File: config.mk
export PLATFORM = asap7
export DESIGN_NAME = datapath_seq
export DESIGN_NICKNAME = d
export VERILOG_FILES = /design/src/rtl/datapath_seq.sv
export SDC_FILE = /design/constraint.sdc
export NUM_CORES = 1
export LEC_CHECK = 0
export BUFFER_PORTS_ARGS = -buffer_cell BUFx2_ASAP7_75t_R
export CORE_ASPECT_RATIO = 0.9
export CORE_MARGIN = 1
export CORE_UTILIZATION = 60
export CORNER = BC
export CTS_CLUSTER_SIZE = 25
export DETAILED_ROUTE_END_ITERATION = 16
export GPL_ROUTABILITY_DRIVEN = 0
export PLACE_DENSITY_LB_ADDON = 0.1
export SLEW_MARGIN = 25
export SYNTH_ARGS = -nofsm -noshare
export SYNTH_HDL_FRONTEND = slang
export SYNTH_SLANG_ARGS = --single-unit
File: constraint.sdc
# times in ps, capacitances in fF
create_clock -name clk -period 1070 [get_ports clk]
set_clock_uncertainty 20 [all_clocks]
set_input_delay 214 -clock clk [delete_from_list [all_inputs] [get_ports clk]]
set_output_delay 214 -clock clk [all_outputs]
set_load 1 [all_outputs]
File: src/rtl/datapath_seq.sv
// Register-file datapath (A/B/C pipeline, shifter, ALU, {V,N,Z} status) stepped by an
// internal multicycle sequencer behind a start/busy/done handshake, plus a debug read port.
module datapath_seq #(
   parameter int W  = 16,
   parameter int RW = 3
) (
   input  logic          clk,
   input  logic          reset,
   input  logic          start,
   input  logic [1:0]    mode,
   input  logic [1:0]    ALUop,
   input  logic [1:0]    shift,
   input  logic [RW-1:0] rn,
   input  logic [RW-1:0] rm,
   input  logic [RW-1:0] rd,
   input  logic [W-1:0]  imm,
   output logic          busy,
   output logic          done,
   output logic [2:0]    status,
   output logic [W-1:0]  C,
   input  logic [RW-1:0] dbg_num,
   output logic [W-1:0]  dbg_data
);

   localparam int NREG = 2 ** RW;

   localparam logic [1:0] MODE_RR  = 2'b00;
   localparam logic [1:0] MODE_RI  = 2'b01;
   localparam logic [1:0] MODE_MOV = 2'b10;
   localparam logic [1:0] MODE_CMP = 2'b11;

   localparam logic [1:0] OP_ADD = 2'b00;
   localparam logic [1:0] OP_SUB = 2'b01;
   localparam logic [1:0] OP_AND = 2'b10;
   localparam logic [1:0] OP_NOT = 2'b11;

   typedef enum logic [2:0] {IDLE, READA, READB, EXEC, WB} state_t;

   state_t state, next_state;

   logic [W-1:0]  regs [NREG];
   logic [W-1:0]  a_reg, b_reg;
   logic [1:0]    mode_q, op_q, shift_q;
   logic [RW-1:0] rn_q, rm_q, rd_q;
   logic [W-1:0]  imm_q;

   logic          accept, do_reada, do_readb, do_exec, do_wb, last_step;
   logic [W-1:0]  b_shifted, a_in, b_in, alu_res;
   logic [1:0]    op_eff;
   logic          ovf;

   always_ff @(posedge clk or posedge reset) begin
      if (reset) begin
         state <= IDLE;
      end else begin
         state <= next_state;
      end
   end

   // The first state after accept depends on the live mode input; afterwards the latched mode steers.
   always_comb begin
      next_state = state;
      unique case (state)
         IDLE: begin
            if (start) begin
               next_state = (mode == MODE_MOV) ? EXEC : READA;
            end
         end
         READA:   next_state = (mode_q == MODE_RI) ? EXEC : READB;
         READB:   next_state = EXEC;
         EXEC:    next_state = (mode_q == MODE_CMP) ? IDLE : WB;
         WB:      next_state = IDLE;
         default: next_state = IDLE;
      endcase
   end

   always_comb begin
      accept    = (state == IDLE) && start;
      do_reada  = (state == READA);
      do_readb  = (state == READB);
      do_exec   = (state == EXEC);
      do_wb     = (state == WB);
      last_step = do_wb || (do_exec && (mode_q == MODE_CMP));
   end

   // Shifter and ALU; move-immediate forces a zero A operand and an ADD.
   always_comb begin
      b_shifted = b_reg;
      case (shift_q)
         2'b01:   b_shifted = {b_reg[W-2:0], 1'b0};
         2'b10:   b_shifted = {1'b0, b_reg[W-1:1]};
         2'b11:   b_shifted = {b_reg[W-1], b_reg[W-1:1]};
         default: b_shifted = b_reg;
      endcase

      a_in   = a_reg;
      b_in   = b_shifted;
      op_eff = op_q;
      if (mode_q == MODE_RI) begin
         b_in = imm_q;
      end else if (mode_q == MODE_MOV) begin
         a_in   = '0;
         b_in   = imm_q;
         op_eff = OP_ADD;
      end

      alu_res = '0;
      ovf     = 1'b0;
      case (op_eff)
         OP_ADD: begin
            alu_res = a_in + b_in;
            ovf     = (a_in[W-1] == b_in[W-1]) && (alu_res[W-1] != a_in[W-1]);
         end
         OP_SUB: begin
            alu_res = a_in - b_in;
            ovf     = (a_in[W-1] != b_in[W-1]) && (alu_res[W-1] != a_in[W-1]);
         end
         OP_AND:  alu_res = a_in & b_in;
         OP_NOT:  alu_res = ~b_in;
         default: alu_res = '0;
      endcase
   end

   // Datapath registers; busy/done are registered so they change on the same edge as the state.
   always_ff @(posedge clk or posedge reset) begin
      if (reset) begin
         for (int i = 0; i < NREG; i++) begin
            regs[i] <= '0;
         end
         a_reg   <= '0;
         b_reg   <= '0;
         C       <= '0;
         status  <= '0;
         busy    <= 1'b0;
         done    <= 1'b0;
         mode_q  <= '0;
         op_q    <= '0;
         shift_q <= '0;
         rn_q    <= '0;
         rm_q    <= '0;
         rd_q    <= '0;
         imm_q   <= '0;
      end else begin
         if (accept) begin
            mode_q  <= mode;
            op_q    <= ALUop;
            shift_q <= shift;
            rn_q    <= rn;
            rm_q    <= rm;
            rd_q    <= rd;
            imm_q   <= imm;
         end
         if (do_reada) begin
            a_reg <= regs[rn_q];
         end
         if (do_readb) begin
            b_reg <= regs[rm_q];
         end
         if (do_exec) begin
            C <= alu_res;
            if (mode_q != MODE_MOV) begin
               status <= {ovf, alu_res[W-1], (alu_res == '0)};
            end
         end
         if (do_wb) begin
            regs[rd_q] <= C;
         end
         busy <= (next_state != IDLE);
         done <= last_step;
      end
   end

   assign dbg_data = regs[dbg_num];

endmodule

# [After elaboration in Yosys (flattened, before gate mapping)]
# Index checks and enable logic that the tools add are counted.
[op_classes] n_eq_ne=19 n_reduce_logical=11 n_mux=26 n_addsub=2 magnitude_cmp=5 n_bitwise=6
[op_table] cell="16-bit two-way mux" count=11
[op_table] cell="16-bit binary-select mux with 3-bit select" count=3
[op_table] cell="128-bit bitwise mux" count=1
[op_table] cell="16-bit case mux with 4 select lines" count=1
[op_table] cell="16-bit demux with 3-bit select" count=1
[op_table] cell="16-bit case mux with 3 select lines" count=1
[op_table] cell="16-bit adder" count=1
[op_table] cell="16-bit bitwise AND" count=1
[op_table] cell="4-bit >= comparator, second input constant" count=4
[op_table] cell="16-bit logical NOT" count=1
[op_table] cell="16-bit NOT" count=1
[op_table] cell="3-bit NOT with 4-bit output" count=4
[op_table] cell="16-bit subtractor" count=1
[op_table] cell="2-bit equality test, second input constant" count=7
[op_table] cell="3-bit case mux with 4 select lines" count=1
[op_table] cell="2-bit by 1-bit equality test with 1-bit output, second input constant" count=3
[op_table] cell="3-bit by 2-bit equality test with 1-bit output, second input constant" count=2
[op_table] cell="2-bit two-way mux" count=3
[op_table] cell="3-bit two-way mux" count=2
[op_table] cell="1-bit logical AND" count=5
[op_table] cell="4-bit by 1-bit < comparator with 1-bit output, second input constant" count=1
[op_table] cell="3-bit by 1-bit equality test with 1-bit output, second input constant" count=1
[op_table] cell="3-bit equality test, second input constant" count=1
[op_table] cell="3-bit logical NOT" count=1
[op_table] cell="9 further kinds" count=11
[word_totals] output_inout_bits=37 wordCells=91 reg_bits=215 inputBits=37

# [Logic depth before layout (Yosys ltp)]
# Gate-level depths: netlist of the first run.
[depth] depth_word=8 ltp_mapped=16 mapped_depth_nobuf=14

# [Worst setup path before layout of the first run]
# No wires, ideal clock.
[synth_path] path_type="input to output" from="in dbg_num[0]" to="out dbg_data[10]" stages=6 arrival_ps=330.1 required_ps=836.0 slack_ps=505.9 n_path_buf=2 path_cell_list="INVx1 -> BUFx2 -> BUFx2 -> OA211x2 -> AO21x1 -> OA21x2"
[synth_between] elab_chain_cells=4
[synth_lines] element="from (decl)" line="21" text="input logic [RW-1:0] dbg_num,"
[synth_lines] element="3-bit NOT with 4-bit output (not written as such)" line="173" text="assign dbg_data = regs[dbg_num];"
[synth_lines] element="16-bit binary-select mux with 3-bit select" line="173"
[synth_lines] element="16-bit two-way mux (not written as such) (2 in a row)" line="173"
[synth_lines] element="to (decl)" line="22" text="output logic [W-1:0] dbg_data"
# Every way passes these cells. The select of a mux whose other input is x is not followed.

# [Worst setup path in the final report of the first run]
[layout_path] from="in dbg_num[0]" to="out dbg_data[7]"
# Same word-level chain as after synthesis.

==> results of run 1 <==
## critical path: stages
cell and delay (ps):
BUFx2 60, INVx1 79, BUFx3 46, OA211x2 46, AO21x1 17, OA21x2 19, BUFx2 14
## cells by family after synthesis
kind of cell             Yosys count  synth area share (%)
other                              1                0.0181
flip-flops                       215                  33.7
adder cells (fa/ha/maj)           19                  1.09
AO/OA/AOI/OAI                    682                  29.9
AND/OR/NAND/NOR                  685                  25.2
XOR/XNOR                          32                  2.14
buffers and inverters            327                  7.91
## through the flow
step / total power, uW / setup slack, ps / instance area (um^2) / util, %
after detailed placement: 2620 / 326 / 251 / 62.8
final: 2920 / 318 / 261 / 65.3
after global placement: 2600 / 333 / 250 / 62.7
after floorplan: 2420 / 429 / 251 / -
after global routing: 3010 / 306 / 261 / 65.3
after CTS: 2900 / 325 / 258 / 64.7
## how the worst max path moves through the flow
| stage | startpoint | end | slack, ps |
|---|---|---|---|
| finish | dbg_num[0] | dbg_data[7] | 318 |
| global route | dbg_num[0] | dbg_data[0] | 306 |
| CTS | dbg_num[0] | dbg_data[7] | 325 |
| detailed placement | dbg_num[0] | dbg_data[0] | 326 |
| global placement | dbg_num[0] | dbg_data[0] | 333 |
| floorplan | reset | C[0]$_DFFE_PP0P_ | 429 |
## power groups by stage
stage          clock network [uW]  registers (uW)  logic (uW)
2_1_floorplan                   0             602        1810
3_3_place_gp                    0             671        1930
3_5_place_dp                    0             670        1950
4_1_cts                       284             666        1950
5_1_grt                       294             678        2040
6_report                      283             670        1970
## cell usage after synthesis, drive strengths merged, types with 19 or more instances
cell type  number
BUF           145
NOR2          123
AND2           27
OR2            27
OA211         172
AND3           31
INV           182
AO221          19
OR3            90
AO21          181
OA21          260
NAND2         348
XNOR2          21
DFFASRHQN     215
## routing by layer
metal  track usage (%)  vias up  part of all wire, %
M7                   0        -                    0
M6                   0        0                0.067
M5                2.00        2                  2.1
M4                3.71      139                   14
M3                28.9     1538                   48
M2                35.9    10800                   36
M1                   -     6885                    -
## area by class of cell
| type | count | area (um^2) |
|---|---|---|
| Clock buffer | 42 | 7.01 |
| Clock inverter | 2 | 0.175 |
| Fill cell | 2188 | 138 |
| Inverter | 182 | 7.99 |
| Multi-Input combinational cell | 1418 | 141 |
| Sequential cell | 215 | 81.5 |
| Tap cell | 140 | 4.08 |
| Tie cell | 215 | 9.40 |
| Timing Repair Buffer | 98 | 9.67 |
==> flow_summary.yaml, run 1 <==
layout:
  layout_common_cells: "348 x NAND2x1, 260 x OA21x2, 215 x DFFASRHQNx1, 215 x TIEHIx1"
  largest_reg_flops: 128
  diodes: 0
  largest_register: "regs"
  final_common_cell: "NAND2x1"
  drive_gt1_share_pct: 31.9
  fin_cells: 2312
  fin_nets: 2195
  syn_to_final_growth_pct: 7.94
route:
  route.m4.wl_um: 820
  finalWirelength_um: 5930
  antenna_left: 0
  firstDrtPassIters: 4
  via_count: 19300
  wl_per_cell_um: 2.56
  via_per_inst: 8.36
  drt_iter0_markers: 602
  drc: 0
  wl_m2_um: 2130
  wl_m3_um: 2850
min_path:
  holdPathEnd: "status[0]$_DFFE_PP0P_"
  hold_class: "register to register"
  hp-start: "status[0]$_DFFE_PP0P_"
  whs_path_depth: 1
logic_synthesis:
  syn-instance-count: 1961
  syn_avg_cell_area_um2: 0.123
  yosysTopAreaCellShare_pct: 33.7
  yosysSeqAreaShare_pct: 33.7
  ys_seq_elements: 215
  async_reset_ff_share_pct: 100
  yosysWarningCount: 1
  synth_area_leaders: "DFFASRHQNx1 34%, NAND2x1 13%, OA21x2 11%"
  synthFlopType: "DFFASRHQNx1"
  netlist_area_um2: 242
  yosysUniqueCellTypes: 44
  yosysTopAreaCell: "DFFASRHQNx1"
timing:
  hold_viol: 0
  setup_viol: 0
  fmax_ghz: 1.33
  tightest_slew_ps: 231
  fin_tns_setup_ps: 0
  rsz0062_at_grt: "false"
  slew_headroom_pct: 27.8
  fin_crit_sh_pct: 70.3
  timing.hold.ws_ps: 18.6
  slew_viol_final: 0
  finalCriticalPeriod_ps: 752
power:
  p_switching_uw: 1270
  seqPwrFrac_pct: 22.9
  clock_power_share_pct: 9.7
  p_comb_share_pct: 67.4
  ir_drop_uv: 3860
  sw_frac_of_total_pct: 43.5
  leakage_uw: 0.147
  intPower_uw: 1650
  powerDensity_nw_per_um2: 11200
placed_design:
  port_buffers: 73
  dpl.hpwl_um: 4160
  place_inst: 2254
run_status:
  outcome: "finished clean"
critical_path:
  crit_fanout: 49
  r2r_slack_ps: 508
  cp-start-kind: "input port"
  critical_path_required_ps: 836
  reg2reg_from: "mode_q[1]$_DFFE_PP0P_"
  end_kind: "primary output"
  critPathKind: "input port to primary output"
  cp_data_arrival_time_ps: 518
  reg2regPathDepth: 14
  worstReg2RegEnd: "status[0]$_DFFE_PP0P_"
global_routing:
  grt-ovfl-total: 0
  first_global_vias: 16200
  grt_usage_pct: 14.4
  grt_pass1_wl_um: 8930
  grt_max_degree: 95
floorplanning:
  chipWidth_um: 23.2
  ios: 74
  dieHeight_um: 21.0
  initial_core_util_pct: 60.5
  fp-row-count: 70
  die-area_um2: 487
  design.core.area_um2: 399
cts:
  tritoncts: "built"
  cts_hold_buf: 0
  clock-sinks: 215
  cts_buffers: 26
  clkLatencyLatePin_ps: 77
  clk_pin_slew_worst_paths_ps: 12
  clockBufferDepth: 3
  post_cts_resized: 0
  post-cts-setup-buffers: 0
  htree_levels: 1
  root_buffer: "BUFx4"
flow_run:
  cap_violations: 0
Power figures use the tool's default switching activity.
==> inputs of run 2 (changes only) <==
Clock period 1070 ps to 790 ps, I/O delays scaled along.
==> flow_summary.yaml, run 2 (synthesized netlist as in run 1, its figures left out) <==
run_status:
  outcome: "finished clean"
power:
  powerDensity_nw_per_um2: 15100
  leakage_uw: 0.146
  ir_drop_uv: 5370
timing:
  slew_viol_final: 0
  fmax_ghz: 1.71
  fin_crit_sh_pct: 74.2
  rsz0062_at_grt: "false"
  fin_tns_setup_ps: 0
  finalCriticalPeriod_ps: 586
  tightest_slew_ps: 230
  hold_viol: 0
  slew_headroom_pct: 28.2
  setup_viol: 0
  timing.hold.ws_ps: 20.3
critical_path:
  cp_data_arrival_time_ps: 408
  cp-start-kind: "input port"
  crit_top_cell: "BUFx2"
  crit_slowest_cell: "INVx1"
  critical_path_required_ps: 612
  reg2reg_from: "mode_q[1]$_DFFE_PP0P_"
  end_kind: "primary output"
  r2r_slack_ps: 232
  worst-path-buf-inv: 3
  startpoint: "dbg_num[1]"
  cpLargestDelayFamily: "buffers and inverters"
  cpPeakStageDelay_ps: 71
  critPathKind: "input port to primary output"
  path_cells: "BUFx2 > INVx1 > OA211x2 > OR3x1 > OA21x2 > BUFx2"
  crit_fanout: 49
route:
  drt_iter0_markers: 637
  antenna_left: 0
  finalWirelength_um: 5950
  drc: 0
  via_per_inst: 8.26
  wl_per_cell_um: 2.57
  via_count: 19100
  firstDrtPassIters: 4
floorplanning:
  chipWidth_um: 23.2
  dieHeight_um: 21.0
  fp-row-count: 70
  initial_core_util_pct: 60.5
  design.core.area_um2: 399
  die-area_um2: 487
  ios: 74
layout:
  syn_to_final_growth_pct: 7.88
  layout_common_cells: "348 x NAND2x1, 260 x OA21x2, 215 x DFFASRHQNx1, 215 x TIEHIx1"
  largest_register: "regs"
  largest_reg_flops: 128
  fin_nets: 2199
  diodes: 0
  n_fill_cell: 2230
  final_common_cell: "NAND2x1"
  regArea_um2: 81.5
  drive_gt1_share_pct: 31.9
  multi_input_area_um2: 141
min_path:
  hold_class: "register to register"
  hp-start: "status[0]$_DFFE_PP0P_"
placed_design:
  port_buffers: 73
  dpl.hpwl_um: 4180
cts:
  clock-sinks: 215
  clkLatencyLatePin_ps: 78
  post-cts-setup-buffers: 0
  post_cts_resized: 0
  clockBufferDepth: 3
  root_buffer: "BUFx4"
  clk_pin_slew_worst_paths_ps: 12
  htree_levels: 1
  cts_hold_buf: 0
  tritoncts: "built"
  cts_buffers: 26
global_routing:
  first_global_vias: 16200
  grt_pass1_wl_um: 8980
  grt-ovfl-total: 0
  grt_max_degree: 85
  grt_usage_pct: 14.5
flow_run:
  cap_violations: 0
[run 2: worst paths after layout]
| kind | to | cells after the start |
|---|---|---|
| max reg2reg | status[0]$_DFFE_PP0P_ | 14 |
| max in group asynchronous | C[0]$_DFFE_PP0P_ | 5 |
| min reg2reg | status[0]$_DFFE_PP0P_ | 1 |
| min | status[0]$_DFFE_PP0P_ | 1 |
| min in group asynchronous | regs[57]$_DFFE_PP0P_ | 2 |
| max | dbg_data[15] | 6 |
[run 2: through the flow]
stage / instance area, um^2 / setup slack (ps) / std cells / total power [uW] / util [%]
6_report: 261 / 204 / 2315 / 3940 / 65.3
5_1_grt: 261 / 200 / 2315 / 4060 / 65.3
4_1_cts: 258 / 216 / 2301 / 3900 / 64.6
3_5_place_dp: 251 / 218 / 2258 / 3540 / 62.9
3_3_place_gp: 250 / 224 / 2254 / 3520 / 62.7
2_1_floorplan: 251 / 205 / 2175 / 3270 / -
[run 2: metal layers]
metal | up-vias | global-route usage [%] | wire (um) | share of wire (%)
M7 | - | 0 | 0 | 0
M6 | 0 | 0 | 0 | 0
M5 | 0 | 2.35 | 150 | 2.5
M4 | 144 | 3.74 | 839 | 14
M3 | 1506 | 28.4 | 2840 | 48
M2 | 10600 | 36.4 | 2130 | 36
M1 | 6891 | - | - | -
[run 2: where the power goes]
group	switching (uW)	internal, uW
logic	1300	1380
registers	279	628
clock network	154	198
[run 2: final cells by class]
| class | count | area share (%) |
|---|---|---|
| multi-input combinational | 1418 | 54.1 |
| clock inverter | 4 | 0.235 |
| clock buffer | 39 | 2.33 |
| inverter | 182 | 3.07 |
| timing repair buffer | 102 | 3.84 |
| tap | 140 | 1.57 |
| sequential | 215 | 31.3 |
| tie | 215 | 3.61 |
